==> src/rtl/rr_mux_arbiter_if.sv <==
// Handshake bundle for the round-robin arbitrated mux: N upstream producers,
// one downstream consumer. The slave modport is the arbiter's view.
interface rr_mux_arbiter_if #(
  parameter int NUM_CH = 4,
  parameter int DATA_W = 8,
  parameter int CH_W   = $clog2(NUM_CH)
);
  logic [NUM_CH-1:0]        in_valid;
  logic [NUM_CH*DATA_W-1:0] in_data;
  logic [NUM_CH-1:0]        in_ready;
  logic                     out_valid;
  logic [DATA_W-1:0]        out_data;
  logic [CH_W-1:0]          out_ch;
  logic                     out_ready;

  modport slave (
    input  in_valid, in_data, out_ready,
    output in_ready, out_valid, out_data, out_ch
  );

  modport master (
    output in_valid, in_data, out_ready,
    input  in_ready, out_valid, out_data, out_ch
  );
endinterface

==> src/rtl/rr_mux_arbiter.sv <==
// N-input round-robin arbiter with a registered output word and source index.
// The priority pointer moves to one past the granted channel on every grant.
module rr_mux_arbiter #(
  parameter int NUM_CH = 4,
  parameter int DATA_W = 8,
  parameter int CH_W   = $clog2(NUM_CH)
) (
  input logic             clk,
  input logic             rst,
  rr_mux_arbiter_if.slave bus
);

  logic [CH_W-1:0]   ptr_q, ptr_d;
  logic              out_valid_q, out_valid_d;
  logic [DATA_W-1:0] out_data_q, out_data_d;
  logic [CH_W-1:0]   out_ch_q, out_ch_d;

  logic [CH_W-1:0]   gnt;
  logic [CH_W-1:0]   cand;
  logic              any;
  logic              found;
  logic              load;
  logic [DATA_W-1:0] sel_data;

  assign any  = |bus.in_valid;
  assign load = ~out_valid_q | bus.out_ready;

  // First requester at or after the pointer, modulo NUM_CH.
  always_comb begin
    gnt   = '0;
    cand  = '0;
    found = 1'b0;
    for (int unsigned k = 0; k < NUM_CH; k++) begin
      cand = CH_W'((32'(ptr_q) + k) % NUM_CH);
      if (!found && bus.in_valid[cand]) begin
        found = 1'b1;
        gnt   = cand;
      end
    end
  end

  // Only the granted lane reaches the register; other lanes may carry X.
  always_comb begin
    sel_data = '0;
    for (int unsigned i = 0; i < NUM_CH; i++) begin
      if (CH_W'(i) == gnt) begin
        sel_data = bus.in_data[i*DATA_W +: DATA_W];
      end
    end
  end

  always_comb begin
    ptr_d        = ptr_q;
    out_valid_d  = out_valid_q;
    out_data_d   = out_data_q;
    out_ch_d     = out_ch_q;
    bus.in_ready = '0;
    if (load && any) begin
      bus.in_ready[gnt] = 1'b1;
      out_valid_d       = 1'b1;
      out_data_d        = sel_data;
      out_ch_d          = gnt;
      ptr_d             = (gnt == CH_W'(NUM_CH - 1)) ? '0 : gnt + 1'b1;
    end else if (load) begin
      out_valid_d = 1'b0;
    end
  end

  always_ff @(posedge clk) begin
    if (rst) begin
      ptr_q       <= '0;
      out_valid_q <= 1'b0;
      out_data_q  <= '0;
      out_ch_q    <= '0;
    end else begin
      ptr_q       <= ptr_d;
      out_valid_q <= out_valid_d;
      out_data_q  <= out_data_d;
      out_ch_q    <= out_ch_d;
    end
  end

  assign bus.out_valid = out_valid_q;
  assign bus.out_data  = out_data_q;
  assign bus.out_ch    = out_ch_q;

endmodule

==> src/flat_wrapper.sv <==
// flat-port wrapper written by rule: the top's interface ports become plain ports
module rr_mux_arbiter_flat 
#(
  parameter int NUM_CH = 4,
  parameter int DATA_W = 8,
  parameter int CH_W   = $clog2(NUM_CH)
)
  (clk, rst, bus_in_valid, bus_in_data, bus_out_ready, bus_in_ready, bus_out_valid, bus_out_data, bus_out_ch);
  rr_mux_arbiter_if #(.NUM_CH(NUM_CH), .DATA_W(DATA_W), .CH_W(CH_W)) bus_i ();
  input logic clk;
  input logic rst;
  input wire logic [$bits(bus_i.in_valid)-1:0] bus_in_valid;
  input wire logic [$bits(bus_i.in_data)-1:0] bus_in_data;
  input wire logic [$bits(bus_i.out_ready)-1:0] bus_out_ready;
  output wire logic [$bits(bus_i.in_ready)-1:0] bus_in_ready;
  output wire logic [$bits(bus_i.out_valid)-1:0] bus_out_valid;
  output wire logic [$bits(bus_i.out_data)-1:0] bus_out_data;
  output wire logic [$bits(bus_i.out_ch)-1:0] bus_out_ch;
  assign bus_i.in_valid = bus_in_valid;
  assign bus_i.in_data = bus_in_data;
  assign bus_i.out_ready = bus_out_ready;
  assign bus_in_ready = bus_i.in_ready;
  assign bus_out_valid = bus_i.out_valid;
  assign bus_out_data = bus_i.out_data;
  assign bus_out_ch = bus_i.out_ch;
  rr_mux_arbiter #(.NUM_CH(NUM_CH), .DATA_W(DATA_W), .CH_W(CH_W)) u_core (.clk(clk), .rst(rst), .bus(bus_i));
endmodule
==> config.mk <==
export PLATFORM = ihp-sg13g2
export DESIGN_NAME = rr_mux_arbiter_flat
export DESIGN_NICKNAME = d
export VERILOG_FILES = /design/src/rtl/rr_mux_arbiter_if.sv /design/src/rtl/rr_mux_arbiter.sv /design/src/flat_wrapper.sv
export SDC_FILE = /design/constraint.sdc
export NUM_CORES = 1
export LEC_CHECK = 0
export ABC_CLOCK_PERIOD_IN_PS = 1400
export BUFFER_PORTS_ARGS = -buffer_cell sg13g2_buf_2
export CORE_UTILIZATION = 30
export DETAILED_ROUTE_END_ITERATION = 12
export PLACE_DENSITY = 0.65
export SLEW_MARGIN = 5
export SYNTH_ARGS = -nofsm -noshare
export SYNTH_HDL_FRONTEND = slang
export SYNTH_SLANG_ARGS = --single-unit
==> constraint.sdc <==
create_clock -name clk -period 1.4 [get_ports clk]
set_input_delay 0.28 -clock clk [delete_from_list [all_inputs] [get_ports clk]]
set_output_delay 0.28 -clock clk [all_outputs]
set_load 0.02 [all_outputs]
==> key figures, run 1 <==
Setup path
  • Critical path required time: 1.12 ns
  • Slowest CP cell: or4_1
  • CP Cell Sequence: buf_2, nor2b_2, or4_1, nand2_1, nand2b_1, nor2_1, buf_2
  • Reg2reg end: u_core.bus.out_data[5]
  • Crit start category: input pin
  • Setup slack, reg-to-reg: about 0.16 ns
  • Cell count of the worst reg-to-reg path: 9
  • CP Launch Point: bus_in_valid[0]
  • Worst Path Max Fanout: 7
  • Setup CP Type: in2out
  • CP bufs+invs: 2
  • WP data arrival: between 1 and 1.5 ns
  • Most used cell, CP: buf_2
  • RR Startpoint: u_core.ptr_q[1]
  • Critical Path End Type: output pin
  • Top Family by Delay on Critical Path: simple AND/OR/NAND/NOR gates
  • CP endpoint: bus_in_ready[3]
  • Worst path depth: 7
  • Slowest Stage Delay on Critical Path: 0.21 ns

Place
  • Final GP Congestion: roughly 0.50
  • IO buf count: 53
  • Detail Placement HPWL: around 4300 um
  • Pre-CTS WS: 0.0278 ns

Power and ir drop
  • Pwr dens: roughly 390 nW/um2
  • Largest vdd supply drop: about 1.2 mV
  • Total power: between 1 and 1.5 mW
  • Pleak: 246 nW

Timing
  • Number of setup violations in the final report: 0
  • Fmax: approximately 0.75 GHz
  • Period minus WS final: ~1.3 ns
  • Slew Limit Fails: 0
  • Setup TNS: 0 ns
  • Clock skew: between 0.0015 and 0.002 ns
  • Slew headroom: 0.892
  • Tcrit/Tclk final: 0.956
  • Max-fanout violation count: 0
  • Crit path setup slack, layout: a little over 0.06 ns
  • Final hold vios: 0
  • Worst-Margin Slew: approximately 0.27 ns

Routing
  • Final WL: approximately 5000 um
  • Routed Metal2 length: 2900 um
  • First-pass DRT Iterations: 4
  • Per-cell routed wire length: approximately 20 um
  • Drt drc: 0
  • Vias: 1239
  • DR WL Metal4: ~57 um
  • Post-DR vias/cell: around 5
  • Iter 0 DRT Violations: 44
  • DR top layer: Metal4
  • Number of routed nets with antenna violations: 0
  • Routed Metal3 length: just over 2000 um

CTS
  • CTS Buffer Depth: 2
  • CTS tree: done
  • CTS Buf Count: 3
  • Cell at the root of the clock tree: buf_4
  • CTS H-tree lvls: 1
  • Clk Latency, worst-skew pair: about 0.17 ns
  • Clock Sinks: 13
  • Hold buffer count at cts: 0
  • Clock transition at path regs: about 0.050 ns

Global routing
  • Gr usage total: 0.0479
  • Grt total ovfl: 0
  • Vias in the first global route: about 1.3k
  • Initial antenna violation count: 0
  • First-pass GRT wire length: approximately 7600 um
  • Largest net degree at the start of global routing: 9

Layout
  • Commonest non-fill, non-tap cell in the layout: buf_2
  • Share of cells above drive strength 1: 0.302
  • Reg area: 640 um2
  • Commonest cells after routing, fill and taps aside: buf_2 (59), inv_1 (22), buf_1 (22), a21oi_1 (21)
  • Fill count: 460
  • Antenna fix cells: 0
  • Area Growth Syn to Fin: 32.3%
  • Total Nets Final: 288
  • Area taken by multi-input logic gates: 1120 um2

Synth
  • Mapped Area: around 2100 um2
  • Flops & latches, synth: 13
  • Sequential area share after synthesis: 0.302
  • Mapped Cells: about 160
  • Synth warn: 1
  • Distinct cell type count of the synthesized netlist: 27
  • Syn_area_per_cell: 13.3 um2
  • Synth Flop Type: dfrbpq_1

Floorplanning
  • # IOs: 54
  • Die height: 119 um
  • N_taps: 0
  • Initial Utilization: 0.318
  • Row cnt: 21
  • Die Width: between 100 and 150 um
  • Die area: 14100 um2
  • Core box area: around 6600 um2

Min path
  • Hold Crit Depth: 2
  • Tightest Hold Check Type: in2reg

Flow run
  • MaxCap Viol Count: 0

Run status
  • Status: finished clean
==> stage by stage <==
stage / std cells / util / hold WS (ns) / area [um2]
final: 248 / 0.420 / 0.259 / 2790
after global routing: 248 / 0.420 / 0.251 / 2790
after CTS: 243 / 0.409 / 0.255 / 2710
after detailed placement: 238 / 0.400 / 0.294 / 2650
after global placement: 238 / 0.400 / 0.288 / 2650
after floorplan: 170 / - / 0.330 / 2190
==> synthesized netlist by cell type (2+ instances only) <==
cell,number,area (um2)
nor2b_1,3,27.2
inv_1,21,114
nor4_1,2,21.8
or4_1,2,29.0
buf_8,6,142
buf_4,3,43.5
nor2_1,4,29.0
a22oi_1,2,21.7
nand2_1,6,43.5
a21oi_1,21,191
a221oi_1,2,29.0
nor3_1,5,45.4
nand2b_1,5,45.4
and2_1,4,36.3
dfrbpq_1,13,637
and3_1,16,203
o21ai_1,17,154
nand3_1,17,154
==> logic make-up after synthesis <==
group                  count (synthesis)  share of synthesized area
AND/OR/NAND/NOR                       69                      0.332
AO/OA/AOI/OAI                         43                      0.195
buffers and inverters                 32                      0.167
flip-flops                            13                      0.302
other                                  1                    0.00345
==> per-layer routing <==
layer   GRT usage  vias to the layer above
Metal3     0.0714                       14
Metal1          -                      724
Metal5          0                        -
Metal2      0.127                      501
Metal4          0                        0
==> registers in the layout (all words and copies together) (netlist names) <==
register	cells
u_core.bus.out_ch	2
u_core.bus.out_data	8
u_core.bus.out_valid	1
u_core.ptr_q	2
==> how the worst min path moves through the flow <==
stage,from,end
finish,rst,u_core.bus.out_valid
global route,rst,u_core.bus.out_ch[0]
CTS,rst,u_core.bus.out_valid
detailed placement,u_core.bus.out_ch[0],u_core.bus.out_ch[0]
global placement,u_core.bus.out_ch[0],u_core.bus.out_ch[0]
floorplan,u_core.bus.out_ch[0],u_core.bus.out_ch[0]
==> layout make-up <==
type	count	area share
Clock buffer	3	0.0156
Clock inverter	1	0.00195
Inverter	22	0.0436
Multi-Input combinational cell	112	0.404
Sequential cell	13	0.230
Tie cell	13	0.0339
Timing Repair Buffer	84	0.271
==> timing repair <==
| action | in CTS | in global routing |
|---|---|---|
| endpoints found under the hold margin | 0 | 0 |
| setup endpoints to repair | 2 | 4 |
| pin swaps | 0 | 7 |
| resized for setup | 1 | 6 |
| setup buffers | 1 | 6 |
==> power by group <==
| part | switching, mW | internal, mW |
|---|---|---|
| Sequential | 0.0194 | 0.566 |
| Combinational | 0.186 | 0.168 |
| Clock | 0.0753 | 0.0811 |
Power figures use the tool's default switching activity.
==> run 2, diff against run 1 <==
--- a/config.mk
+++ b/config.mk
@@ -7,9 +7,9 @@
 export LEC_CHECK = 0
 export ABC_CLOCK_PERIOD_IN_PS = 1400
 export BUFFER_PORTS_ARGS = -buffer_cell sg13g2_buf_2
-export CORE_UTILIZATION = 30
+export CORE_UTILIZATION = 50
 export DETAILED_ROUTE_END_ITERATION = 12
-export PLACE_DENSITY = 0.65
+export PLACE_DENSITY = 0.93
 export SLEW_MARGIN = 5
 export SYNTH_ARGS = -nofsm -noshare
 export SYNTH_HDL_FRONTEND = slang
==> key figures, run 2 (synthesis results as in run 1) <==
CTS
  • CTS tree: done
  • CTS H-tree lvls: 1
  • CTS Buffer Depth: 2
  • Hold buffer count at cts: 0
  • CTS Buf Count: 3
  • Clk Latency, worst-skew pair: roughly 0.17 ns
  • Clock transition at path regs: around 0.070 ns
  • Clock Sinks: 13
  • Cell at the root of the clock tree: buf_2

Floorplanning
  • Die Width: roughly 100 um
  • # IOs: 54
  • N_taps: 0
  • Row cnt: 16
  • Core box area: 3890 um2
  • Die area: 9980 um2
  • Initial Utilization: 0.542
  • Die height: ~100 um

Setup path
  • Setup CP Type: reg2out
  • Cell count of the worst reg-to-reg path: 9
  • WP data arrival: 1.06 ns
  • CP Cell Sequence: buf_1, or4_1, nand2_2, nand2b_1, nor2_1, buf_2
  • Crit start category: flop
  • Slowest Stage Delay on Critical Path: between 0.2 and 0.25 ns
  • Worst Path Max Fanout: 6
  • Critical path required time: approximately 1.1 ns
  • Slowest CP cell: or4_1
  • Critical Path End Type: output pin

Place
  • Final GP Congestion: 0.589
  • IO buf count: 53
  • Post-DP Area: approximately 2600 um2
  • Detail Placement HPWL: approximately 4100 um

Layout
  • Antenna fix cells: 0
  • Commonest non-fill, non-tap cell in the layout: buf_2
  • Finished Cell Area: between 2000 and 3000 um2
  • Share of cells above drive strength 1: 0.280
  • Fill count: roughly 200
  • Total Nets Final: between 200 and 300
  • Area Growth Syn to Fin: 27.9%
  • Commonest cells after routing, fill and taps aside: buf_2 (59), inv_1 (22), buf_1 (22), a21oi_1 (21)
  • Largest register FFs: 8

Timing
  • Setup TNS: 0 ns
  • Slew Limit Fails: 0
  • Slew headroom: 0.888
  • Worst-Margin Slew: roughly 0.28 ns
  • Tcrit/Tclk final: 0.957
  • Clock skew: approximately 0.00018 ns
  • Period minus WS final: 1.34 ns
  • Final hold vios: 0
  • Fin Hold WS: roughly 0.26 ns
  • Fmax: 0.746 GHz
  • Number of setup violations in the final report: 0
  • Max-fanout violation count: 0

Routing
  • Per-cell routed wire length: ~20 um
  • Drt drc: 0
  • Routed Metal3 length: a little over 2000 um
  • Vias: ~1.3k
  • Iter 0 DRT Violations: 44
  • DR WL Metal4: 145 um
  • Final WL: around 4800 um
  • Number of routed nets with antenna violations: 0
  • Post-DR vias/cell: about 5.4
  • Routed Metal2 length: between 2000 and 3000 um
  • First-pass DRT Iterations: 4

Power and ir drop
  • Largest vdd supply drop: 6.84 mV
  • Pleak: between 90 and 100 nW
  • Pwr dens: 385 nW/um2

Global routing
  • Vias in the first global route: 1283
  • First-pass GRT wire length: 7420 um
  • Metal2 GRT Util: 0.175
  • Initial antenna violation count: 0
  • Largest net degree at the start of global routing: 9
  • Global route hottest layer: Metal2
  • Metal3 Use GR: 0.101
  • Grt total ovfl: 0
  • Metal4 Usage GRT: 0
  • Gr usage total: 0.0669

Flow run
  • MaxCap Viol Count: 0

Min path
  • Tightest Hold Check Type: in2reg
  • Hold Crit Depth: 2

Run status
  • Status: finished clean
## run 2: routing by layer
| metal | vias up | share of wire |
|---|---|---|
| Metal3 | 37 | 0.43 |
| Metal4 | 0 | 0.030 |
| Metal1 | 714 | - |
| Metal5 | - | 0 |
| Metal2 | 570 | 0.54 |
## run 2: cell type report
cell class	instances	area, um2	share of cell area
clock buffers	3	27.2	0.0101
flip-flops and latches	13	640	0.238
repair buffers	79	691	0.257
multi-input cells	112	1110	0.413
inverters	22	122	0.0451
clock inverters	1	5.44	0.00202
tie cells	13	94.3	0.0350
## run 2: path summary, 6_finish.rpt
| check | start | end | slack (ns) |
|---|---|---|---|
| max | u_core.ptr_q[1] | bus_in_ready[1] | 0.06 |
| min | rst | u_core.bus.out_ch[0] | 0.26 |
| min reg2reg | u_core.bus.out_ch[0] | u_core.bus.out_ch[0] | 0.31 |
| max reg2reg | u_core.ptr_q[0] | u_core.bus.out_data[4] | 0.11 |
## run 2: power breakdown
part           switching (mW)  internal, mW
clock                  0.0686        0.0451
sequential             0.0207         0.563
combinational           0.186         0.154
## run 2: worst max-delay path, delay by kind of cell, from the launching register on
family	cells	cell delay (ns)
DFF	1	0.22
buffers and inverters	2	0.20
and+or+nand+nor	4	0.48
## run 2: what timing repair did
item,CTS,global route
gates resized for setup,1,3
endpoints found under the setup margin,2,3
setup buffers,0,5
gates cloned,0,0
pin swaps,0,3
## run 2: through the flow
stage	instances	utilization	setup slack (ns)	total power, mW
floorplan	170	-	0.137	0.834
global placement	234	0.673	0.0491	0.909
detailed placement	234	0.673	-0.00886	0.917
CTS	238	0.681	0.0259	1.03
global route	243	0.693	-0.0181	1.09
finish	243	0.693	0.0599	1.04
==> run 3, diff against run 2 <==
--- a/config.mk
+++ b/config.mk
@@ -10,6 +10,7 @@
 export CORE_UTILIZATION = 50
 export DETAILED_ROUTE_END_ITERATION = 12
 export PLACE_DENSITY = 0.93
+export SETUP_SLACK_MARGIN = 0.3
 export SLEW_MARGIN = 5
 export SYNTH_ARGS = -nofsm -noshare
 export SYNTH_HDL_FRONTEND = slang
==> key figures, run 3 (synthesis results as in run 1) <==
Place
  • IO buf count: between 50 and 60
  • Detail Placement HPWL: roughly 4200 um
  • Final GP Congestion: around 0.54
  • Post-DP Area: approximately 2700 um2
  • Pre-CTS WS: about 0.0095 ns

Timing
  • Clock skew: 0.00645 ns
  • Slew Limit Fails: 0
  • Slew headroom: 0.908
  • Final hold vios: 0
  • Tcrit/Tclk final: 1.02
  • Number of setup violations in the final report: 2
  • Fmax: just over 0.7 GHz
  • Worst-Margin Slew: around 0.23 ns
  • Max-fanout violation count: 0
  • Period minus WS final: between 1 and 1.5 ns
  • RSZ-0062 raised after global routing: yes
  • Crit path setup slack, layout: -0.0211 ns

Layout
  • Reg area: around 640 um2
  • Largest register FFs: 8
  • Fill count: 160
  • Commonest cells after routing, fill and taps aside: buf_2 (61), inv_1 (22), buf_1 (22), a21oi_1 (20)
  • Final Util: 0.765
  • Commonest non-fill, non-tap cell in the layout: buf_2
  • Antenna fix cells: 0
  • Area Growth Syn to Fin: 41.3%
  • Area taken by multi-input logic gates: around 1200 um2
  • Finished Cell Area: about 3000 um2
  • Total Nets Final: 294
  • Share of cells above drive strength 1: 0.358

Setup path
  • Worst Path Max Fanout: 5
  • Critical path required time: between 1 and 1.5 ns
  • Reg2reg end: u_core.bus.out_data[0]
  • Setup slack, reg-to-reg: about 0.08 ns
  • Cell count of the worst reg-to-reg path: 8
  • WP data arrival: 1.14 ns
  • Setup CP Type: reg2out
  • Crit start category: flop
  • Critical Path End Type: output pin
  • RR Startpoint: u_core.ptr_q[0]

Global routing
  • Vias in the first global route: ~1.4k
  • Initial antenna violation count: 0
  • Grt total ovfl: 0
  • Largest net degree at the start of global routing: 9
  • First-pass GRT wire length: between 8000 and 9000 um
  • Gr usage total: 0.0801

CTS
  • CTS tree: done
  • CTS Buffer Depth: 2
  • Clock transition at path regs: ~0.080 ns
  • Clock Sinks: 13
  • Cell at the root of the clock tree: buf_2
  • Hold buffer count at cts: 0
  • CTS H-tree lvls: 1
  • Clk Latency, worst-skew pair: between 0.15 and 0.2 ns
  • CTS Buf Count: 3

Flow run
  • MaxCap Viol Count: 0

Run status
  • Status: complete, but fails checks
  • Failing checks: negative setup slack

Routing
  • Routed Metal3 length: between 2000 and 2500 um
  • Number of routed nets with antenna violations: 0
  • Drt drc: 0
  • DR WL Metal4: approximately 550 um
  • Post-DR vias/cell: around 5.9
  • First-pass DRT Iterations: 4
  • Routed Metal2 length: between 3000 and 4000 um
  • Final WL: a little over 6000 um
  • Vias: 1492
  • Per-cell routed wire length: between 20 and 25 um
  • Iter 0 DRT Violations: 144

Power and ir drop
  • Largest vdd supply drop: between 2 and 2.5 mV
  • Pleak: roughly 84 nW
  • Pwr dens: between 300 and 400 nW/um2

Min path
  • Hold Crit Depth: 2
  • Tightest Hold Check Type: in2reg
  • Worst Hold Path EP: u_core.bus.out_ch[0]
  • Min-delay src: rst

Floorplanning
  • Initial Utilization: 0.542
  • Die Width: 99.9 um
  • N_taps: 0
  • Row cnt: 16
  • Core box area: ~3900 um2
  • Die area: 9980 um2
  • # IOs: 54
  • Die height: about 100 um
run 3: how the worst max path moves through the flow:
stage	from	end	slack, ns	cells past startpoint
6_report	u_core.ptr_q[0]	bus_in_ready[1]	-0.02	6
5_1_grt	u_core.ptr_q[0]	bus_in_ready[1]	-0.08	6
4_1_cts	u_core.ptr_q[1]	bus_in_ready[1]	0.08	7
3_5_place_dp	bus_in_valid[2]	u_core.bus.out_data[0]	0.01	9
3_3_place_gp	bus_in_valid[2]	u_core.bus.out_data[4]	0.03	9
2_1_floorplan	bus_in_valid[0]	bus_in_ready[1]	0.17	6
run 3: where the power goes:
part	internal, mW	switching, mW
registers	0.562	0.0219
logic	0.214	0.224
clock network	0.0454	0.0824
total	0.821	0.328
run 3: timing repair:
action,CTS,global route
endpoints found under the setup margin,12,13
resized for setup,10,14
pin swaps,17,10
setup buffers,13,2
run 3: metrics by stage:
| step | cells | hold slack [ns] | setup TNS (ns) | total power [mW] |
|---|---|---|---|---|
| after floorplan | 170 | 0.330 | 0 | 0.839 |
| after global placement | 235 | 0.286 | 0 | 0.927 |
| after detailed placement | 235 | 0.288 | 0 | 0.935 |
| after CTS | 252 | 0.240 | 0 | 1.09 |
| after global routing | 254 | 0.234 | -0.266 | 1.20 |
| final | 254 | 0.242 | -0.0263 | 1.15 |
run 3: cell type report:
type,count,area share
repair buffers,90,0.307
inverters,22,0.0408
tie cells,13,0.0317
clock buffers,3,0.00914
multi-input cells,112,0.395
clock inverters,1,0.00183
flip-flops and latches,13,0.215
run 3: metal layers:
layer | part of all wire | global-route usage | vias to the layer above
Metal5 | 0 | 0 | -
Metal4 | 0.089 | 0.00551 | 0
Metal3 | 0.39 | 0.111 | 84
Metal2 | 0.52 | 0.218 | 673
Metal1 | - | - | 735
run 3: worst max-delay path, stage by stage, from the launching register on:
cell and delay, ns:
dfrbpq_2 0.24, nand2b_1 0.11, nand4_1 0.21, nand2_2 0.12
nand2b_2 0.09, nor2_2 0.09, buf_8 0.09
